[config.mk]
export PLATFORM = ihp-sg13g2
export DESIGN_NAME = data_memory_ctrl
export DESIGN_NICKNAME = d
export VERILOG_FILES = /design/src/rtl/data_memory_ctrl.sv
export SDC_FILE = /design/constraint.sdc
export NUM_CORES = 1
export LEC_CHECK = 0
export ABC_CLOCK_PERIOD_IN_PS = 1500
export BUFFER_PORTS_ARGS = -buffer_cell sg13g2_buf_2
export CAP_MARGIN = 20
export CORE_MARGIN = 20
export CORE_UTILIZATION = 50
export DETAILED_ROUTE_END_ITERATION = 10
export GPL_ROUTABILITY_DRIVEN = 0
export PLACE_DENSITY = 0.71
export RECOVER_POWER = 25
export SYNTH_ARGS = -nofsm -noshare
export SYNTH_HDL_FRONTEND = slang
export SYNTH_SLANG_ARGS = --single-unit
export TNS_END_PERCENT = 30
[constraint.sdc]
create_clock -name Clk -period 1.5 [get_ports Clk]
set_input_delay 0.45 -clock Clk [delete_from_list [all_inputs] [get_ports Clk]]
set_output_delay 0.45 -clock Clk [all_outputs]
set_load 0.02 [all_outputs]
[src/rtl/data_memory_ctrl.sv]
// Single-port synchronous-read data RAM with a hardware init walker that loads reset values after reset or on Clr.
// Latency: 1 cycle read and write. Backpressure: Busy blocks the CPU port while the walker runs; writes seen then pulse Wr_drop.
module data_memory_ctrl #(
    parameter int                DATA_W       = 8,
    parameter int                ADDR_W       = 5,
    parameter int                SPECIAL_ADDR = 27,
    parameter logic [DATA_W-1:0] SPECIAL_INIT = '1
) (
    input  logic              Clk,
    input  logic              Reset_n,
    input  logic              En,
    input  logic              Rd,
    input  logic [ADDR_W-1:0] Address,
    input  logic [DATA_W-1:0] Data_in,
    input  logic              Clr,
    output logic [DATA_W-1:0] Data_out,
    output logic              Rd_valid,
    output logic              Busy,
    output logic              Wr_drop
);
    localparam int                DEPTH     = 2**ADDR_W;
    localparam logic [ADDR_W-1:0] SPECIAL_A = ADDR_W'(SPECIAL_ADDR);
    localparam logic [ADDR_W-1:0] LAST_A    = ADDR_W'(DEPTH - 1);

    typedef enum logic {ST_INIT, ST_IDLE} state_t;

    state_t            state_q, state_d;
    logic [ADDR_W-1:0] cnt_q, cnt_d;
    logic [DATA_W-1:0] dout_q, dout_d;
    logic              rd_valid_q, rd_valid_d;
    logic              wr_drop_q, wr_drop_d;

    logic [DATA_W-1:0] mem [DEPTH];
    logic              mem_we;
    logic [ADDR_W-1:0] mem_waddr;
    logic [DATA_W-1:0] mem_wdata;

    always_comb begin
        state_d    = state_q;
        cnt_d      = cnt_q;
        dout_d     = dout_q;
        rd_valid_d = 1'b0;
        wr_drop_d  = 1'b0;
        mem_we     = 1'b0;
        mem_waddr  = Address;
        mem_wdata  = Data_in;
        case (state_q)
            ST_INIT: begin
                mem_we    = 1'b1;
                mem_waddr = cnt_q;
                mem_wdata = (cnt_q == SPECIAL_A) ? SPECIAL_INIT : '0;
                wr_drop_d = En;
                if (cnt_q == LAST_A) begin
                    state_d = ST_IDLE;
                    cnt_d   = '0;
                end else begin
                    cnt_d = cnt_q + ADDR_W'(1);
                end
            end
            ST_IDLE: begin
                // Write-first on the shared address, unless Clr discards the write.
                if (Rd) begin
                    rd_valid_d = 1'b1;
                    dout_d     = (En && !Clr) ? Data_in : mem[Address];
                end
                if (Clr) begin
                    state_d   = ST_INIT;
                    cnt_d     = '0;
                    wr_drop_d = En;
                end else begin
                    mem_we = En;
                end
            end
            default: begin
                state_d = ST_INIT;
                cnt_d   = '0;
            end
        endcase
    end

    always_ff @(posedge Clk or negedge Reset_n) begin
        if (!Reset_n) begin
            state_q    <= ST_INIT;
            cnt_q      <= '0;
            dout_q     <= '0;
            rd_valid_q <= 1'b0;
            wr_drop_q  <= 1'b0;
        end else begin
            state_q    <= state_d;
            cnt_q      <= cnt_d;
            dout_q     <= dout_d;
            rd_valid_q <= rd_valid_d;
            wr_drop_q  <= wr_drop_d;
        end
    end

    // Array has no reset; the walker overwrites every word after reset.
    always_ff @(posedge Clk) begin
        if (mem_we) begin
            mem[mem_waddr] <= mem_wdata;
        end
    end

    assign Data_out = dout_q;
    assign Rd_valid = rd_valid_q;
    assign Wr_drop  = wr_drop_q;
    assign Busy     = (state_q == ST_INIT);

endmodule

[ihp-sg13g2_excerpts/config.mk]
# From ihp-sg13g2/config.mk (excerpt)
# A value set with ?= is a default, which the design's own settings replace.
export DONT_USE_CELLS += \
sg13g2_lgcp_1 \
sg13g2_sighold \
sg13g2_slgcp_1 \
sg13g2_dfrbp_2
export IO_PLACER_V ?= Metal2
export IO_PLACER_H ?= Metal3
export CORE_MARGIN ?= 17.5
export PLACE_DENSITY ?= 0.65
export MIN_ROUTING_LAYER    ?= Metal2
export MAX_ROUTING_LAYER    ?= Metal5
[ihp-sg13g2_excerpts/tech.lef]
# From ihp-sg13g2/lef/sg13g2_tech.lef (excerpt)
LAYER Metal2
  TYPE ROUTING ;
  DIRECTION VERTICAL ;
  PITCH 0.48 ;
  WIDTH 0.20 ;
END Metal2
LAYER Metal3
  TYPE ROUTING ;
  DIRECTION HORIZONTAL ;
  PITCH 0.42 ;
  WIDTH 0.20 ;
END Metal3
LAYER Metal4
  TYPE ROUTING ;
  DIRECTION VERTICAL ;
  PITCH 0.48 ;
  WIDTH 0.20 ;
END Metal4
LAYER Metal5
  TYPE ROUTING ;
  DIRECTION HORIZONTAL ;
  PITCH 0.42 ;
  WIDTH 0.20 ;
END Metal5
# From ihp-sg13g2/lef/sg13g2_stdcell.lef (excerpt)
SITE CoreSite
  CLASS CORE ;
  SIZE 0.48 BY 3.78 ;
END CoreSite
[ihp-sg13g2_excerpts/setRC.tcl]
# From ihp-sg13g2/setRC.tcl (excerpt)
# kohm/um and pF/um, for estimates until the routed wires are extracted.
set_layer_rc -layer Metal2 -resistance 2.53519E-03 -capacitance 1.69121E-04
set_layer_rc -layer Metal3 -resistance 1.54329E-03 -capacitance 1.82832E-04
set_layer_rc -layer Metal4 -resistance 6.31424E-04 -capacitance 1.66454E-04
set_layer_rc -layer Metal5 -resistance 6.84051E-04 -capacitance 8.57431E-05
set_wire_rc -signal -resistance 2.07259E-03 -capacitance 1.73072E-04
set_wire_rc -clock -resistance 2.48603E-03 -capacitance 1.44812E-04
[ihp-sg13g2_excerpts/cells.lib]
/* Parts of the Liberty data used for synthesis and timing (excerpt, values as in the source). It
   holds, for a selection of cell families, the type with the most total area after synthesis of the
   first run. Some cells of the worst setup path after synthesis of the first run are included.
   Delay tables are given for some arcs of that path. Of an arc's conditions, only those that set
   its delay on the path are kept. Further tables are examples, with their first few index points
   only. Other cells, attributes and tables are omitted. */
/* ihp-sg13g2/lib/sg13g2_stdcell_typ_1p20V_25C.lib */
library (sg13g2_stdcell_typ_1p20V_25C) {
  delay_model : table_lookup;
  capacitive_load_unit (1,pf);
  leakage_power_unit : "1pW";
  time_unit : "1ns";
  voltage_unit : "1V";
  nom_temperature : 25;
  nom_voltage : 1.2;
  operating_conditions (sg13g2_stdcell_typ_1p20V_25C) {
    process : 1;
    temperature : 25;
    voltage : 1.2;
  }
  power_lut_template (POWER_7x7ds1) {
    variable_1 : input_transition_time;
    variable_2 : total_output_net_capacitance;
  }
  lu_table_template (TIMING_DELAY_7x7ds1) {
    variable_1 : input_net_transition;
    variable_2 : total_output_net_capacitance;
  }
  power_lut_template (passive_POWER_7x1ds1) {
    variable_1 : input_transition_time;
  }
  cell (sg13g2_a221oi_1) {
    area : 14.5152;
    pin (Y) {
      direction : "output";
      function : "!((A1*A2)+(B1*B2)+C1)";
      max_capacitance : 0.3;
      timing () {
        related_pin : "B2";
        timing_sense : negative_unate;
        timing_type : combinational;
        when : "(A1 * !A2 * B1 * !C1)";
        cell_rise (TIMING_DELAY_7x7ds1) {
          index_1 ("0.0186, 0.0966, 0.174, 0.3294, 0.6408, 1.263, 2.5074");
          index_2 ("0.001, 0.0234, 0.039, 0.0648, 0.108, 0.18, 0.3");
          values ( \
            "0.107336, 0.3069, 0.444153, 0.670791, 1.05023, 1.68157, 2.73412", \
            "0.136267, 0.33759, 0.475176, 0.70241, 1.08132, 1.71433, 2.76564", \
            "0.157489, 0.364341, 0.502094, 0.729024, 1.10886, 1.74051, 2.79396", \
            "0.190059, 0.415989, 0.55627, 0.784059, 1.16386, 1.79589, 2.8489", \
            "0.23475, 0.5061, 0.657984, 0.894278, 1.27707, 1.90975, 2.9628", \
            "0.292029, 0.639331, 0.81966, 1.08393, 1.48967, 2.13348, 3.18669", \
            "0.375875, 0.83052, 1.06028, 1.38107, 1.84952, 2.54799, 3.6347" \
          );
        }
      }
    }
    pin (A1) {
      direction : "input";
      capacitance : 0.00296655;
      rise_capacitance : 0.00294125;
      fall_capacitance : 0.00299185;
    }
    pin (A2) {
      direction : "input";
      capacitance : 0.00300247;
      rise_capacitance : 0.00305076;
      fall_capacitance : 0.00295419;
    }
    pin (B1) {
      direction : "input";
      capacitance : 0.00292453;
      rise_capacitance : 0.00291621;
      fall_capacitance : 0.00293285;
    }
    pin (B2) {
      direction : "input";
      capacitance : 0.00302059;
      rise_capacitance : 0.00308525;
      fall_capacitance : 0.00295594;
    }
    pin (C1) {
      direction : "input";
      capacitance : 0.0028559;
      rise_capacitance : 0.00293337;
      fall_capacitance : 0.00277843;
    }
  }
  cell (sg13g2_buf_16) {
    area : 45.36;
    cell_leakage_power : 1385.39;
    pin (X) {
      direction : "output";
      function : "A";
      max_capacitance : 4.8;
    }
    pin (A) {
      direction : "input";
      capacitance : 0.0170499;
      rise_capacitance : 0.0173358;
      fall_capacitance : 0.016764;
    }
  }
  cell (sg13g2_dfrbpq_1) {
    area : 48.9888;
    cell_leakage_power : 510.516;
    pin (Q) {
      direction : "output";
      function : "IQ";
      max_capacitance : 0.3;
    }
    pin (CLK) {
      direction : "input";
      capacitance : 0.00276968;
      rise_capacitance : 0.00296935;
      fall_capacitance : 0.00253673;
      internal_power () {
        rise_power (passive_POWER_7x1ds1) {
          index_1 ("0.0186, 0.0966, 0.174");
          values ( \
            "0.0110468, 0.0106605, 0.0106869" \
          );
        }
      }
    }
    pin (D) {
      direction : "input";
      capacitance : 0.00141962;
      rise_capacitance : 0.00140953;
      fall_capacitance : 0.00142972;
    }
    pin (RESET_B) {
      direction : "input";
      capacitance : 0.00508666;
      rise_capacitance : 0.00509659;
      fall_capacitance : 0.00507838;
    }
    ff (IQ,IQN) {
      clear : "RESET_B'";
      clocked_on : "CLK";
      next_state : "D";
    }
  }
  cell (sg13g2_mux2_1) {
    area : 18.144;
    cell_leakage_power : 246.339;
    pin (X) {
      direction : "output";
      function : "(!S*A0)+(S*A1)";
      max_capacitance : 0.3;
      timing () {
        related_pin : "A1";
        timing_sense : positive_unate;
        timing_type : combinational;
        cell_fall (TIMING_DELAY_7x7ds1) {
          index_1 ("0.0186, 0.0966, 0.174, 0.3294, 0.6408, 1.263, 2.5074");
          index_2 ("0.001, 0.0234, 0.039, 0.0648, 0.108, 0.18, 0.3");
          values ( \
            "0.0969935, 0.171768, 0.209285, 0.267736, 0.364094, 0.52397, 0.790293", \
            "0.128675, 0.204437, 0.242149, 0.300674, 0.397011, 0.557194, 0.823168", \
            "0.152699, 0.230586, 0.268573, 0.327502, 0.423945, 0.58401, 0.850178", \
            "0.188545, 0.271794, 0.310339, 0.370033, 0.467021, 0.627078, 0.893433", \
            "0.239042, 0.332715, 0.372456, 0.432614, 0.529993, 0.690466, 0.957403", \
            "0.306832, 0.41617, 0.459313, 0.521213, 0.618894, 0.779639, 1.04617", \
            "0.400154, 0.532625, 0.581955, 0.649399, 0.748703, 0.910653, 1.17651" \
          );
        }
      }
      internal_power () {
        related_pin : "S";
        rise_power (POWER_7x7ds1) {
          index_1 ("0.0186, 0.0966");
          index_2 ("0.001, 0.0234, 0.039");
          values ( \
            "0.00907677, 0.00945737, 0.00948487", \
            "0.00898543, 0.00934673, 0.00940513" \
          );
        }
      }
    }
    pin (A0) {
      direction : "input";
      capacitance : 0.00278055;
      rise_capacitance : 0.00282301;
      fall_capacitance : 0.00273808;
    }
    pin (A1) {
      direction : "input";
      capacitance : 0.00288461;
      rise_capacitance : 0.0029269;
      fall_capacitance : 0.00284232;
    }
    pin (S) {
      direction : "input";
      capacitance : 0.00505031;
      rise_capacitance : 0.00509659;
      fall_capacitance : 0.00500403;
    }
  }
  cell (sg13g2_nand2b_1) {
    area : 9.072;
    cell_leakage_power : 128.618;
    pin (Y) {
      direction : "output";
      function : "!(!A_N*B)";
      max_capacitance : 0.3;
    }
    pin (A_N) {
      direction : "input";
      capacitance : 0.00224218;
      rise_capacitance : 0.0022721;
      fall_capacitance : 0.00221226;
    }
    pin (B) {
      direction : "input";
      capacitance : 0.00302537;
      rise_capacitance : 0.00314371;
      fall_capacitance : 0.00290704;
    }
  }
}
# Word-level counts from Yosys, hierarchy flattened
# Memories as Yosys holds them, arrays and structs flattened. A register that Yosys moved wholly into a read port is not among the register bits.
# Index checks and enable logic that the tools add are counted.
dict set report classes {
  muxes 17
  eq_ne 3
  bitwise_logic 1
  reduce_logical 2
  addsub 1
}
# op count
set ops {}
lappend ops {{8-bit two-way mux} 2}
lappend ops {{5-bit two-way mux} 3}
lappend ops {{5-bit equality test (second input constant)} 2}
lappend ops {{5-bit case mux with 2 select lines} 1}
lappend ops {{1-bit two-way mux} 8}
lappend ops {{1-bit case mux with 2 select lines} 3}
lappend ops {{5-bit by 1-bit adder with 5-bit output (second input constant)} 1}
lappend ops {{2-bit inequality test (second input constant)} 1}
lappend ops {{2-bit AND reduction} 1}
lappend ops {{1-bit zero test} 1}
lappend ops {{1-bit NOT} 1}
dict set report totals {
  output_inout_bits 11
  elab_cells 29
  ramBits 256
  register_bits 8
  input_bits 18
  mem_count 1
}
# memory words word_bits rd rd_ports_with_merged_regs write_ports line_no
set mem_list {}
lappend mem_list {mem 32 8 1 1 1 33} ;# logic [DATA_W-1:0] mem [DEPTH];

# Depth between registers and ports, before layout
# Gate-level depths: netlist of the first run.
dict set report depth {
  ltp_word 4
  ltp_mapped 9
  ltp_nobuf 5
}

# Least setup slack after synthesis of the first run
# Ideal clock, no wire load.
dict set report synth_path {
  path_type {input port to flip-flop}
  from {input Address[2]}
  to {register dout_q[6], in the netlist Data_out[6], read port of mem}
  path_buffers 2
  setup_ns 0.134
  setup_slack_ns 0.057
  stages 6
  t_required_ns 1.366
  arrival_time_ns 1.309
  path_cell_list {buf_8 -> buf_2 -> mux4_1 -> mux2_1 -> a221oi_1 -> a221oi_1}
}
# element line_no
set synth_rtl {}
lappend synth_rtl {{start, declared} 13} ;# input logic [ADDR_W-1:0] Address,
lappend synth_rtl {{end, declared} 29} ;# logic [DATA_W-1:0] dout_q, dout_d;

# The excerpt's cells in the synthesized netlist of the first run
# lib_cell count total_area_um2
set synth_cells_by_type {}
lappend synth_cells_by_type {dfrbpq_1 272 13325.0}
lappend synth_cells_by_type {mux2_1 292 5298.0}
lappend synth_cells_by_type {buf_16 26 1179.4}
lappend synth_cells_by_type {nand2b_1 28 254.0}
lappend synth_cells_by_type {a221oi_1 13 188.7}
lappend synth_cells_by_type {{types not in the excerpt (32)} 324 4901.9}
lappend synth_cells_by_type {{all cells} 955 25146.9}

# Slew, load and delay along the worst setup path after synthesis of the first run
# Ideal clock, no wire load.
dict set report synth_path_start {
  path_type {input port to flip-flop}
  port_arrival_ns 0.4500
}
# lib_cell arc edge_in_out input_transition_ns fanout load_cap_pF cell_delay_ns out_arrival_ns
set synth_path_arcs {}
lappend synth_path_arcs {buf_8 A->X rise->rise 0.0000 5 0.0196 0.0541 0.5041}
lappend synth_path_arcs {buf_2 A->X rise->rise 0.0225 10 0.0983 0.2002 0.7043}
lappend synth_path_arcs {mux4_1 S0->X rise->fall 0.2081 1 0.0028 0.2745 0.9788}
lappend synth_path_arcs {mux2_1 A1->X fall->fall 0.0407 1 0.0030 0.1125 1.0913}
lappend synth_path_arcs {a221oi_1 B2->Y fall->rise 0.0356 1 0.0031 0.1322 1.2236}
lappend synth_path_arcs {a221oi_1 B2->Y rise->fall 0.1090 1 0.0014 0.0853 1.3088}
dict set report synth_path_end {
  arrival_time_ns 1.3088
  t_required_ns 1.3658
  setup_slack_ns 0.0569
}

==> results of run 1 <==
-- cells by family (layout without fill, tap and decap cells) --
logic type,Yosys count,in the layout,synth area share
other,1,256,0.000289
and+or+nand+nor,146,146,0.0528
muxes,346,346,0.293
DFF,272,272,0.530
AOI/OAI and AO/OA,68,68,0.0302
xor gates and xnor gates,4,4,0.00231
buffers and inverters,118,285,0.0920
-- cells in the mapped netlist (5+ instances only) --
cell type        instances  area (µm²)
sg13g2_mux4_1           54        2060
sg13g2_nand2_1          25         181
sg13g2_or2_1             6        54.4
sg13g2_nand2b_1         28         254
sg13g2_nand4_1           7        76.2
sg13g2_a221oi_1         13         189
sg13g2_buf_1             7        50.8
sg13g2_nand3_1           5        45.4
sg13g2_a21oi_1           5        45.4
sg13g2_mux2_1          292        5300
sg13g2_nor2_1           26         189
sg13g2_a21o_1           10         127
sg13g2_nor3_1            7        63.5
sg13g2_dfrbpq_1        272       13300
sg13g2_a22oi_1          17         184
sg13g2_nand3b_1          8         102
sg13g2_buf_8            15         354
sg13g2_inv_1             9        49.0
sg13g2_buf_16           26        1180
sg13g2_o21ai_1          22         200
sg13g2_and2_1            9        81.6
sg13g2_buf_2            35         318
sg13g2_buf_4            24         348
sg13g2_nor2b_1          11        99.8
-- stage by stage --
step	power, µW	area, µm²	util	hold slack, ns
detailed placement	21000	27600	0.563	0.309
CTS	27500	29700	0.605	0.318
floorplan	19500	27000	-	0.297
finish	27500	29700	0.605	0.313
global route	28400	29700	0.605	0.320
global placement	20900	27600	0.563	0.308
-- registers in the layout, summed over array words and instances, names as in the netlist --
name and cells:
Rd_valid 1, Data_out 8, cnt_q 5, mem 256
Wr_drop 1, state_q 1
-- power by group through the flow --
stage | combinational (µW) | sequential, µW | clock [µW]
5_1_grt | 6450 | 15200 | 6750
6_report | 6020 | 15000 | 6460
2_1_floorplan | 4870 | 14700 | 0
3_3_place_gp | 5850 | 15000 | 0
3_5_place_dp | 5930 | 15100 | 0
4_1_cts | 5990 | 15000 | 6490
-- cell usage in the layout (no fill, tap or decap), types with 4 or more instances in the layout --
cell,netlist,routed
sg13g2_a21o_1,10,10
sg13g2_a21oi_1,5,5
sg13g2_a221oi_1,13,13
sg13g2_a22oi_1,17,17
sg13g2_and2_1,9,9
sg13g2_buf_1,7,95
sg13g2_buf_16,26,43
sg13g2_buf_2,35,52
sg13g2_buf_4,24,23
sg13g2_buf_8,15,61
sg13g2_dfrbpq_1,272,271
sg13g2_inv_1,9,9
sg13g2_mux2_1,292,292
sg13g2_mux4_1,54,54
sg13g2_nand2_1,25,25
sg13g2_nand2b_1,28,27
sg13g2_nand3_1,5,5
sg13g2_nand3b_1,8,8
sg13g2_nand4_1,7,7
sg13g2_nor2_1,26,24
sg13g2_nor2b_1,11,11
sg13g2_nor2b_2,4,4
sg13g2_nor3_1,7,6
sg13g2_o21ai_1,22,22
sg13g2_or2_1,6,6
sg13g2_tiehi,1,256
-- critical path: stages --
cell,delay [ns]
sg13g2_buf_2,0.13
sg13g2_buf_8,0.12
sg13g2_buf_2,0.16
sg13g2_mux4_1,0.35
sg13g2_mux2_1,0.14
sg13g2_a22oi_1,0.19
sg13g2_a221oi_1,0.11
-- area by class of cell --
class	instances	area share
tie	256	0.0626
timing repair buffer	225	0.0963
inverter	11	0.00214
clock buffer	49	0.0683
sequential	272	0.449
multi-input combinational	564	0.322
-- worst max-delay path by stage --
stage | start | endpoint | slack, ns | cells after the start
final | Address[2] | Data_out[1]$_DFFE_PN0P_ | 0.003 | 7
after global routing | state_q$_DFF_PN0_ | mem[19][2]$_DFFE_PP_ | -0.02 | 7
after CTS | cnt_q[1]$_DFFE_PN0P_ | mem[22][6]$_DFFE_PP_ | 0.01 | 7
after detailed placement | Address[2] | Data_out[1]$_DFFE_PN0P_ | -0.29 | 7
after global placement | Address[2] | Data_out[1]$_DFFE_PN0P_ | -0.29 | 7
after floorplan | Address[2] | Data_out[6]$_DFFE_PN0P_ | 0.06 | 6
-- what timing repair did --
| action | in CTS | in global routing |
|---|---|---|
| endpoints found under the setup margin | 0 | 123 |
| setup buffers | 0 | 4 |
| resized for setup | 0 | 10 |
| endpoints found under the hold margin | 0 | 0 |
-- metal layers --
layer,global-route usage,vias to the layer above,part of all wire
Metal1,-,4319,-
Metal2,0.208,3871,0.50
Metal3,0.148,177,0.46
Metal4,0.00224,2,0.031
Metal5,0,-,0.00071
==> results.md, run 1 <==
- The boundary pin count is 29.
- The number of warnings printed during yosys synthesis is 1.
- The longest clock path from root to sink contains 3 buffers.
- The worst path in the final design needs a cycle of approximately 1.5 ns, including I/O delays and setup.
- The post-detailed-routing wire length is about 46000 µm.
- The max-fanout violation count is 0.
- The overall die height is approximately 260 µm.
- Among all flip-flop cells after synthesis, the most frequent one is sg13g2_dfrbpq_1.
- The setup slack of the worst register-to-register path is 0.02 ns.
- The worst pin sits at a relative slew slack of 0.870.
- The clock transition at the registers of the reported paths is 0.03 ns.
- In this run the worst path has a maximum fanout of 8.
- The min-delay analysis places its worst path in the category register to register.
- The number of cells on the worst reg-to-reg path is 7.
- The arrival time reported for the critical path endpoint is approximately 1.7 ns.
- The flow inserted 0 tap cells.
- For the worst setup path, the data required time is between 1.5 and 2 ns.
- The clock network power share is 0.235.
- The synthesized netlist occupies a cell area of roughly 0.025 mm².
- The total of flip-flops plus latches after synthesis is between 200 and 300.
- The detail route stage leaves a number of antenna-violating nets equal to 0.
- The switching power is about 5700 µW.
- The worst setup path is captured at a register.
- The hold-fix buffer count after cts is 0.
- For this design the ratio of total power to cell area is about 930 mW/mm².
- The beginning of the worst register-to-register path is state_q$_DFF_PN0_.
- The via count of the first global-routing pass was slightly above 9000.
- The total track usage is 0.0881.
- The largest net degree at the start of global routing is 9.
- The total routed wire length on the Metal2 layer is 23200 µm.
- The share of total power dissipated in combinational logic is 0.219.
- The final cell count without fillers is around 1400.
- For this design, the sink count on the clock tree is around 270.
- The number of hold violations in the final report is 0.
- The final worst-path cycle share is 0.998.
- The clock tree from TritonCTS is built.
- The first routing iteration left 403 violations.
- The core footprint is 0.0490 mm².
- The number of violations of the max-capacitance limit is 0.
- Dividing the detail-routed wire length by the instance count gives between 30 and 40 µm.
- In the final timing run, aggregate negative setup slack is 0 ns.
- The share of the Yosys chip area taken by registers is 0.530.
- In the final design database the tool counted between 1000 and 1500 nets.
- The slew at the pin closest to its max-slew limit is 0.327 ns.
- At the later pin of the worst-skew pair, clock insertion delay measures 0.32 ns.
- The cell count after synthesis came out at roughly 960.
- The run finished with clean final reports.
- The number of placement rows is 58.
- The critical path in this run is classified as input port to register.
- The area taken by flip-flops and latches is approximately 0.013 mm².
- The H-tree generated during clock tree synthesis spans 3 levels.
- The destination of the worst register-to-register timing path is mem[19][6]$_DFFE_PP_.
- The floorplan step defined a die boundary enclosing about 0.07 mm².
- A synthesized cell averages around 26 µm².
- For hold timing, the worst endpoint is mem[20][0]$_DFFE_PP_.
- The number of buffers inserted by port buffering is 28.
- The area growth from synthesis to layout is 18.0%.
- Prior to clock tree synthesis, the placed netlist has a worst setup slack of -0.291 ns.
- Synthesis instantiated 37 different standard cells from the library.
- Derived from the worst setup path, the maximum achievable clock frequency is between 0.6 and 0.7 GHz.
- Of the total power, the share spent switching nets is 0.208.
- The static leakage power is about 1.4 µW.
- Buffers inserted during clock tree synthesis total 43.
- In the final layout, the multi-input gates occupy approximately 0.0095 mm².
- The pre-antenna-repair detailed-routing pass consisted of 5 iterations.
- Including well taps, the total number of placed cells is 1324.
- Along the worst hold path, the cell count comes to 1.
- The internal power contribution is roughly 22000 µW.
- Of the total power, registers draw 0.546.
- The first global-routing pass estimated 69500 µm of wire.
- The beginning of the worst hold path is mem[20][0]$_DFFE_PP_.
- The antenna diode instance count is 0.
- Across the routed clock network, the largest skew measured is about 0.017 ns.
- After legalization and detailed placement, the total HPWL measured around 35000 µm.
- The initial core utilization is 0.513.
- After layout, the worst setup slack is about 0.0026 ns.
- The total overflow left after global routing is 0.
- The count of vias placed by the detailed router is between 8000 and 9000.
- VDD sags by at most 15.7 mV.
- The vias per cell is about 6.1.
- Clock tree synthesis selected as its root buffer the cell sg13g2_buf_8.
- For this run, design rule violations remaining after detail routing come to 0.
- The layout cell share with drive strength beyond 1 is 0.142.
- The final-report max-slew violation count was 0.
- The initial antenna violation count was 0.
- The routed length on Metal3 is about 21000 µm.
- The worst setup path is launched from an input port.
- Fill cells in the final layout number 2297.
- The final number of setup-violating endpoints is 0.
- The floorplan step set the die width to 264 µm.
- In the detailed route, the total length drawn on Metal4 is about 1400 µm.
Note: power is estimated with default switching activity, not from simulation.
==> run 2: changes to the inputs <==
--- a/config.mk
+++ b/config.mk
@@ -9,10 +9,10 @@
 export BUFFER_PORTS_ARGS = -buffer_cell sg13g2_buf_2
 export CAP_MARGIN = 20
 export CORE_MARGIN = 20
-export CORE_UTILIZATION = 50
+export CORE_UTILIZATION = 56
 export DETAILED_ROUTE_END_ITERATION = 10
 export GPL_ROUTABILITY_DRIVEN = 0
-export PLACE_DENSITY = 0.71
+export PLACE_DENSITY = 0.78
 export RECOVER_POWER = 25
 export SYNTH_ARGS = -nofsm -noshare
 export SYNTH_HDL_FRONTEND = slang
==> constraint.sdc (replaced) <==
create_clock -name Clk -period 1.5 [get_ports Clk]
set_input_delay 0.15 -clock Clk [delete_from_list [all_inputs] [get_ports Clk]]
set_output_delay 0.15 -clock Clk [all_outputs]
set_load 0.02 [all_outputs]
==> run 2 against run 1 <==
Compared with the run above: hold slack worse by 0.27 ns; power is 1.9% lower; setup slack better by 0.054 ns; flip-flop and latch count unchanged; fmax is 3.7% higher; clock power about the same; clock skew down 0.011 ns; sequential power about the same; largest cell class unchanged; via count down 0.82%; design area fell by 2.9%.
==> results.md, run 2 (synthesis results as in run 1) <==
- Result of the run: finished, final reports clean (unchanged).
- The utilization after layout is 0.655 (was 0.605).
- The post-detailed-routing wire length is 44000 µm (was 46200 µm).
- The beginning of the worst register-to-register path is state_q$_DFF_PN0_ (unchanged).
- The core footprint was 0.0440 mm² (was 0.0490 mm²).
- The post-detailed-placement cell area was 0.0267 mm² (was 0.0276 mm²).
- The count of vias placed by the detailed router is 8300 (was 8369).
- The peak ir drop on the vdd network was 8.94 mV (was 15.7 mV).
- The number of flip-flops in the largest register was 256 (unchanged).
- The clock transition at the registers of the reported paths is 0.03 ns (about the same).
- The cell chosen for the clock root was sg13g2_buf_8 (unchanged).
- Setup repair after global routing could not meet its margin everywhere.
- The number of placement rows came to 55 (was 58).
- The normalized max-slew margin is 0.852 (was 0.870).
- The final number of setup-violating endpoints is 0 (unchanged).
- The total routed wire length on the Metal2 layer is 22000 µm (was 23200 µm).
- The routed length on Metal3 is 20600 µm (was 21500 µm).
- The wire length per cell after detailed routing is 33.1 µm (was 33.5 µm).
- The largest register by flop count was mem (unchanged).
- The critical path startpoint category is a register (was input port).
- The slew at the pin closest to its max-slew limit is 0.372 ns (was 0.327 ns).
- The most common library cell in the layout ignoring fill and taps was sg13g2_mux2_1 (unchanged).
- The amount of wire on Metal4 after detailed routing is 1390 µm (was 1440 µm).
- The final worst-path cycle share is 0.962 (was 0.998).
- The final instance area is 0.0288 mm² (was 0.0297 mm²).
- The number of violations of the max-capacitance limit came to 0 (unchanged).
- The first-pass iteration count of the detailed router is 4 (was 5).
- The tap cell count is 0 (unchanged).
- The deepest level of the CTS H-tree is 3 (unchanged).
- Commonest non-fill, non-tap cells in the layout: 291 x sg13g2_mux2_1, 271 x sg13g2_dfrbpq_1, 256 x sg13g2_tiehi (was 292 x sg13g2_mux2_1, 271 x sg13g2_dfrbpq_1, 256 x sg13g2_tiehi).
- The via count of the first global-routing pass is 8872 (was 9062).
- The vias per cell is 6.24 (was 6.08).
- The peak clock frequency supported by timing is 0.693 GHz (was 0.668 GHz).
- The global-route wire length before repair is 66300 µm (was 69500 µm).
- The sum of internal, switching and leakage power came to 27000 µW (was 27500 µW).
- The nature of the critical path endpoint is a register (unchanged).
- The clock sink count was 272 (unchanged).
- The setup slack of the worst register-to-register path is 0.06 ns (was 0.02 ns).
- The total track usage is 0.0922 (was 0.0881).
- The overall overflow remaining after global route is 0 (unchanged).
- The switching power was 5480 µW (was 5720 µW).
- The clock period minus final worst setup slack is 1.44 ns (was 1.50 ns).
- The area of the die came to 0.0635 mm² (was 0.0698 mm²).
- The number of hold violations in the final report is 0 (unchanged).
- The power per cell area is 935 mW/mm² (was 926 mW/mm²).
- The max-fanout violation count is 0 (unchanged).
- The clock network power share is 0.238 (was 0.235).
- The beginning of the worst hold path is En (was mem[20][0]$_DFFE_PP_).
- The final-report max-slew violation count was 0 (unchanged).
- The boundary pin count is 29 (unchanged).
- The maximum fanout encountered on the critical timing path is 8 (unchanged).
- The switching part of the total power was 0.203 (was 0.208).
- The number of CTS-inserted buffers came to 43 (unchanged).
- The number of DRC violations after detailed routing was 0 (unchanged).
- The required time of the critical path was 1.68 ns (was 1.67 ns).
- The worst clock skew on the final layout is 0.00613 ns (was 0.0168 ns).
- The arrival time reported for the critical path endpoint is 1.62 ns (was 1.67 ns).
- The hold-fix buffer count after cts is 0 (unchanged).
- The launching element of the worst setup path is state_q$_DFF_PN0_ (was Address[2]).
- The largest net degree at the start of global routing is 9 (unchanged).
- The number of buffers inserted by port buffering is 28 (unchanged).
- The depth of the worst register-to-register path came to 8 (was 7).
- The count of routing violations after the opening detailed-route iteration came to 405 (was 403).
- The end point of the critical path is mem[3][4]$_DFFE_PP_ (was Data_out[1]$_DFFE_PN0P_).
- The die width is 252 µm (was 264 µm).
- The worst setup path category is register to register (was input port to register).
- The remaining antenna violation count after routing came to 0 (unchanged).
- The number of nets in the layout is 1345 (was 1391).
- The antenna diode instance count is 0 (unchanged).
- The highest metal layer with signal wires is Metal5 (unchanged).
- The initial antenna violation count was 0 (unchanged).
- The HPWL after detailed placement is 32900 µm (was 34600 µm).
- The initial core utilization is 0.571 (was 0.513).
- The worst min-delay path class was input port to register (was register to register).
- The clock tree from TritonCTS was built (unchanged).
- The layout cell share with drive strength beyond 1 is 0.136 (was 0.142).
- The register share of total power is 0.556 (was 0.546).
- The number of stages on the worst hold path is 2 (was 1).
- The part of the total power dissipated in combinational logic was 0.206 (was 0.219).
- The area growth from synthesis to layout is 14.6% (was 18.0%).
- The filler cell count in the final layout is 1896 (was 2297).
- The internal power contribution was 21500 µW (was 21800 µW).
- The static leakage power is 1.17 µW (was 1.44 µW).
- The worst-case clock buffer depth is 3 (unchanged).
- The overall die height is 252 µm (was 264 µm).
- The clock latency at the later pin of the worst-skew pair was 0.30 ns (was 0.32 ns).
- The destination of the worst register-to-register timing path is mem[3][4]$_DFFE_PP_ (was mem[19][6]$_DFFE_PP_).
==> run 2: changes by cell type in the layout (fill, tap and decap cells not counted), moves of 2 or more <==
cell | previous run | this run
sg13g2_nor2_1 | 24 | 26
sg13g2_buf_4 | 23 | 20
sg13g2_buf_1 | 95 | 65
sg13g2_nor4_2 | 3 | 1
sg13g2_and2_2 | 0 | 2
sg13g2_buf_16 | 43 | 40
sg13g2_nor2_2 | 2 | 0
sg13g2_buf_8 | 61 | 37
sg13g2_nor4_1 | 2 | 4
sg13g2_and2_1 | 9 | 7
sg13g2_buf_2 | 52 | 66
==> run 2: metrics by stage <==
stage	TNS (ns)	worst slack, ns	std cells	hold slack, ns
2_1_floorplan	0	0.221	1210	0.240
3_3_place_gp	-1.27	-0.0727	1275	0.307
3_5_place_dp	-3.51	-0.179	1276	0.306
4_1_cts	-0.0196	-0.00826	1328	0.0217
5_1_grt	-0.574	-0.0420	1331	0.0136
6_report	0	0.0566	1331	0.0454
==> run 2: power groups by stage <==
stage	logic, µW	clock network (µW)	registers [µW]
6_report	5550	6430	15000
3_5_place_dp	5410	0	15100
3_3_place_gp	5300	0	15000
5_1_grt	5950	6720	15200
4_1_cts	5490	6460	15000
2_1_floorplan	4870	0	14700
==> run 2: worst min path at each step <==
| stage | endpoint | slack, ns |
|---|---|---|
| CTS | Wr_drop$_DFF_PN0_ | 0.02 |
| floorplan | Wr_drop$_DFF_PN0_ | 0.24 |
| global placement | mem[15][5]$_DFFE_PP_ | 0.31 |
| global route | Wr_drop$_DFF_PN0_ | 0.01 |
| detailed placement | Data_out[1]$_DFFE_PN0P_ | 0.31 |
| finish | Wr_drop$_DFF_PN0_ | 0.05 |
==> run 2: critical path, stage by stage, from the launching register on <==
cell	delay, ns
sg13g2_dfrbpq_2	0.22
sg13g2_buf_8	0.10
sg13g2_buf_8	0.08
sg13g2_buf_8	0.08
sg13g2_nor2_1	0.06
sg13g2_a22oi_1	0.08
sg13g2_nor2_1	0.12
sg13g2_nand2_1	0.35
sg13g2_mux2_1	0.22
==> run 2: per-layer routing <==
layer	track usage	vias up
Metal2	0.213	3870
Metal3	0.158	204
Metal5	0	-
Metal1	-	4219
Metal4	0.00276	7
==> run 2: layout make-up <==
cell class | count | area, µm² | area share
Inverter | 11 | 63.5 | 0.00220
Clock buffer | 49 | 2030 | 0.0703
Multi-Input combinational cell | 564 | 9520 | 0.330
Tie cell | 256 | 1860 | 0.0645
Timing Repair Buffer | 179 | 2020 | 0.0701
Sequential cell | 272 | 13300 | 0.462
==> run 2: repair_timing <==
| item | CTS | global route |
|---|---|---|
| resized for setup | 4 | 12 |
| pin swaps | 0 | 1 |
| setup endpoints to repair | 52 | 197 |
| setup buffers | 3 | 3 |
==> run 3: changes to the inputs <==
--- a/config.mk
+++ b/config.mk
@@ -5,6 +5,7 @@
 export SDC_FILE = /design/constraint.sdc
 export NUM_CORES = 1
 export LEC_CHECK = 0
+export ABC_AREA = 1
 export ABC_CLOCK_PERIOD_IN_PS = 1500
 export BUFFER_PORTS_ARGS = -buffer_cell sg13g2_buf_2
 export CAP_MARGIN = 20
@@ -12,8 +13,8 @@
 export CORE_UTILIZATION = 56
 export DETAILED_ROUTE_END_ITERATION = 10
 export GPL_ROUTABILITY_DRIVEN = 0
-export PLACE_DENSITY = 0.78
-export RECOVER_POWER = 25
+export PLACE_DENSITY = 0.79
+export RECOVER_POWER = 100
 export SYNTH_ARGS = -nofsm -noshare
 export SYNTH_HDL_FRONTEND = slang
 export SYNTH_SLANG_ARGS = --single-unit
==> run 3 against run 2 <==
Compared with the run above: sequential share of layout area down 2.1 points; clock power increased by 0.6%; first-iteration DRC count up 120%; sequential power shrank 9%; setup slack got worse by 0.012 ns; critical endpoint is now mem[20][2]$_DFFE_PP_; utilization increased by 3.5 points; cell count is 58% higher; critical path depth grew 1; synthesized cell count rose by 71%.
==> results.md, run 3 <==
- The xor and xnor area share after synthesis came to 0 (was 0.00231).
- The max-fanout violation count is 0 (unchanged).
- The number of violations of the max-capacitance limit is 0 (unchanged).
- The final number of setup-violating endpoints was 0 (unchanged).
- The number of distinct standard cells referenced by the synthesized netlist came to 27 (was 37).
- Setup repair after global routing missed its margin: true (unchanged).
- The die width is 251 µm (was 252 µm).
- The total of flip-flops plus latches after synthesis was 272 (unchanged).
- The share of Yosys cell area claimed by the top area cell type came to 0.534 (was 0.530).
- The nature of the critical path endpoint is a register (unchanged).
- The final-report max-slew violation count is 0 (unchanged).
- Result of the run: finished, final reports clean (unchanged).
- The largest register by flop count was mem (unchanged).
- The worst-case clock buffer depth came to 3 (unchanged).
- The most common library cell in the layout ignoring fill and taps is sg13g2_nand2_1 (was sg13g2_mux2_1).
- The boundary pin count is 29 (unchanged).
- The number of nets in the layout came to 2115 (was 1345).
- The number of buffers inserted by port buffering is 28 (unchanged).
- The most numerous cell in the Yosys netlist is sg13g2_nand2_1 (was sg13g2_mux2_1).
- The largest area contributor in the netlist was sg13g2_dfrbpq_1 (unchanged).
- The worst clock skew on the final layout is 0.0110 ns (was 0.00613 ns).
- The largest net degree at the start of global routing came to 9 (unchanged).
- Cell breakdown of the critical path: inv_2 -> nand2_1 -> o21ai_1 -> nand2_1 -> nor2_1 -> buf_4 -> nand2_2 -> buf_1 -> o21ai_1 (was buf_8 -> buf_8 -> buf_8 -> nor2_1 -> a22oi_1 -> nor2_1 -> nand2_1 -> mux2_1).
- The critical path startpoint category is a register (unchanged).
- The worst slack on hold paths was 0.0984 ns (was 0.0454 ns).
- The number of flip-flops in the largest register came to 256 (unchanged).
- The clock sink count is 272 (unchanged).
- The clock period minus final worst setup slack is 1.46 ns (was 1.44 ns).
- The initial core utilization is 0.570 (was 0.571).
- The peak ir drop on the vdd network is 21.3 mV (was 8.94 mV).
- The maximum fanout encountered on the critical timing path was 8 (unchanged).
- The overall die height is 251 µm (was 252 µm).
- The average cell area after synthesis came to 15.3 µm² (was 26.3 µm²).
- The area of the die came to 0.0630 mm² (was 0.0635 mm²).
- The slew at the pin closest to its max-slew limit is 0.316 ns (was 0.372 ns).
- The required time of the critical path is 1.66 ns (was 1.68 ns).
- The count of routing violations after the opening detailed-route iteration came to 888 (was 405).
- The normalized max-slew margin came to 0.874 (was 0.852).
- The HPWL after detailed placement was 39200 µm (was 32900 µm).
- The vias per cell is 5.87 (was 6.24).
- The number of warnings printed during yosys synthesis was 1 (unchanged).
- The first-pass iteration count of the detailed router came to 5 (was 4).
- The number of hold violations in the final report was 0 (unchanged).
- The dominant combinational cell family by area after synthesis is simple AND/OR/NAND/NOR gates (was multiplexers).
- The filler cell count in the final layout is 2058 (was 1896).
- The commonest register cell after synthesis is sg13g2_dfrbpq_1 (unchanged).
- The critical-path cell with the highest stage delay is sg13g2_dfrbpq_1 (was sg13g2_nand2_1).
- The tap cell count came to 0 (unchanged).
- The overall overflow remaining after global route came to 0 (unchanged).
- The cell chosen for the clock root is sg13g2_buf_8 (unchanged).
- The post-placement setup slack is -0.252 ns (was -0.179 ns).
- The clock latency at the later pin of the worst-skew pair is 0.31 ns (was 0.30 ns).
- The number of placement rows was 55 (unchanged).
- The area taken by flip-flops and latches is 0.0133 mm² (about the same).
- The largest stage delay on the critical path is 0.22 ns (was 0.35 ns).
- The arrival time reported for the critical path endpoint is 1.62 ns (about the same).
- The worst setup path category is register to register (unchanged).
- The total track usage was 0.109 (was 0.0922).
- The part of the Yosys area used for sequential elements is 0.534 (was 0.530).
- The clock transition at the registers of the reported paths is 0.03 ns (about the same).
- The total routed wire length on the Metal2 layer was 26500 µm (was 22000 µm).
- The utilization after layout is 0.689 (was 0.655).
- The wire length per cell after detailed routing was 24.8 µm (was 33.1 µm).
- The worst min-delay path class is input port to register (unchanged).
- The via count of the first global-routing pass is 11993 (was 8872).
- The number of CTS-inserted buffers is 43 (unchanged).
- The cell count after synthesis is 1633 (was 955).
- Leading post-synthesis cells by cell area: sg13g2_dfrbpq_1 53%, sg13g2_nand2_1 16%, sg13g2_o21ai_1 9.8% (was sg13g2_dfrbpq_1 53%, sg13g2_mux2_1 21%, sg13g2_mux4_1 8.2%).
- The compound-gate portion of the synthesized area is 0.120 (was 0.0302).
- The layout cell share with drive strength beyond 1 was 0.117 (was 0.136).
- The static leakage power is 1.03 µW (was 1.17 µW).
- The area fraction in and, or, nand and nor cells after synthesis is 0.273 (was 0.0528).
- Commonest non-fill, non-tap cells in the layout: 547 x sg13g2_nand2_1, 272 x sg13g2_dfrbpq_1, 270 x sg13g2_o21ai_1 (was 291 x sg13g2_mux2_1, 271 x sg13g2_dfrbpq_1, 256 x sg13g2_tiehi).
- The antenna diode instance count is 0 (unchanged).
- The clock tree from TritonCTS is built (unchanged).
- The combined area of all synthesized cells is 0.0250 mm² (was 0.0251 mm²).
- Leading cell types by count after synthesis: 548 x sg13g2_nand2_1, 272 x sg13g2_dfrbpq_1, 270 x sg13g2_o21ai_1 (was 292 x sg13g2_mux2_1, 272 x sg13g2_dfrbpq_1, 54 x sg13g2_mux4_1).
- The sum of internal, switching and leakage power is 25900 µW (was 27000 µW).
- The combined area of the multi-input logic cells is 0.00984 mm² (was 0.00952 mm²).
- The initial antenna violation count is 0 (unchanged).
- The final critical-path setup slack came to 0.0449 ns (was 0.0566 ns).
- The power per cell area was 859 mW/mm² (was 935 mW/mm²).
- The deepest level of the CTS H-tree is 3 (unchanged).
- The core footprint is 0.0438 mm² (was 0.0440 mm²).
- The top cell family by delay on the critical path is simple AND/OR/NAND/NOR gates (unchanged).
- The routed length on Metal3 is 22400 µm (was 20600 µm).
- The peak clock frequency supported by timing is 0.687 GHz (was 0.693 GHz).
- The final worst-path cycle share was 0.970 (was 0.962).
- The number of DRC violations after detailed routing is 0 (unchanged).
- The area growth from synthesis to layout is 21.1% (was 14.6%).
- The remaining antenna violation count after routing is 0 (unchanged).
- The count of vias placed by the detailed router was 12342 (was 8300).
- The share of synthesized area spent on multiplexers was 0 (was 0.293).
- The post-detailed-routing wire length came to 52100 µm (was 44000 µm).
- The global-route wire length before repair was 80900 µm (was 66300 µm).
- The amount of wire on Metal4 after detailed routing was 3130 µm (was 1390 µm).
- The worst path buffer plus inverter count is 3 (unchanged).
## run 3: changes by cell type after synthesis, sizes merged, moves of 16 or more
cell	previous run	this run
a21oi	6	56
a22oi	17	0
inv	11	56
mux2	292	0
mux4	54	0
nand2	26	581
nand3	5	170
nor2	26	42
o21ai	22	270
## run 3: report_power, final
part / total, µW / switching [µW] / internal, µW
Combinational: 5800 / 3710 / 2090
Clock: 6470 / 2180 / 4300
Sequential: 13700 / 760 / 12900
## run 3: through the flow
stage,instances,cell area (µm²),TNS (ns)
after floorplan,1888,26800,0
after global placement,2033,27900,0
after detailed placement,2036,27900,-1.79
after CTS,2086,30000,-0.0405
after global routing,2101,30200,-0.543
final,2101,30200,0
## run 3: cells by family after synthesis
kind of cell           count (synthesis)
other                                  1
AOI/OAI and AO/OA                    327
and+or+nand+nor                      856
DFF                                  272
buffers and inverters                177
## run 3: worst reg2reg max path, stage delays in order (launching register included)
cell             delay, ns
sg13g2_dfrbpq_1       0.22
sg13g2_inv_2          0.10
sg13g2_nand2_1        0.11
sg13g2_o21ai_1        0.10
sg13g2_nand2_1        0.10
sg13g2_nor2_1         0.09
sg13g2_buf_4          0.17
sg13g2_nand2_2        0.13
sg13g2_buf_1          0.15
sg13g2_o21ai_1        0.13
## run 3: layout make-up
type / instances / share of cell area
sequential: 272 / 0.441
inverter: 56 / 0.0109
tie: 256 / 0.0615
timing repair buffer: 285 / 0.0937
clock buffer: 49 / 0.0671
multi-input combinational: 1183 / 0.326
## run 3: per-layer routing
layer   part of all wire  GRT usage  vias to the layer above
Metal5           0.00092          0                        -
Metal1                 -          -                     6245
Metal2              0.51      0.276                     5625
Metal3              0.43      0.167                      466
Metal4             0.060    0.00467                        6
## run 3: final timing paths
path | endpoint | depth (start not counted) | from | slack (ns)
setup reg to reg | mem[20][2]$_DFFE_PP_ | 9 | state_q$_DFF_PN0_ | 0.04
hold / removal | Rd_valid$_DFF_PN0_ | 3 | Rd | 0.1
setup / recovery | mem[20][2]$_DFFE_PP_ | 9 | state_q$_DFF_PN0_ | 0.04
min in group asynchronous | state_q$_DFF_PN0_ | 1 | Reset_n | 0.21
max in group asynchronous | Data_out[1]$_DFFE_PN0P_ | 2 | Reset_n | 1.01
hold reg to reg | mem[28][3]$_DFFE_PP_ | 2 | mem[28][3]$_DFFE_PP_ | 0.29
## run 3: repair_timing
action,in CTS,in global routing
endpoints found under the setup margin,36,229
gates cloned,0,0
gates resized for setup,2,28
pin swaps,0,9
setup buffers,0,15
hold buffers,1,0
endpoints found under the hold margin,1,0
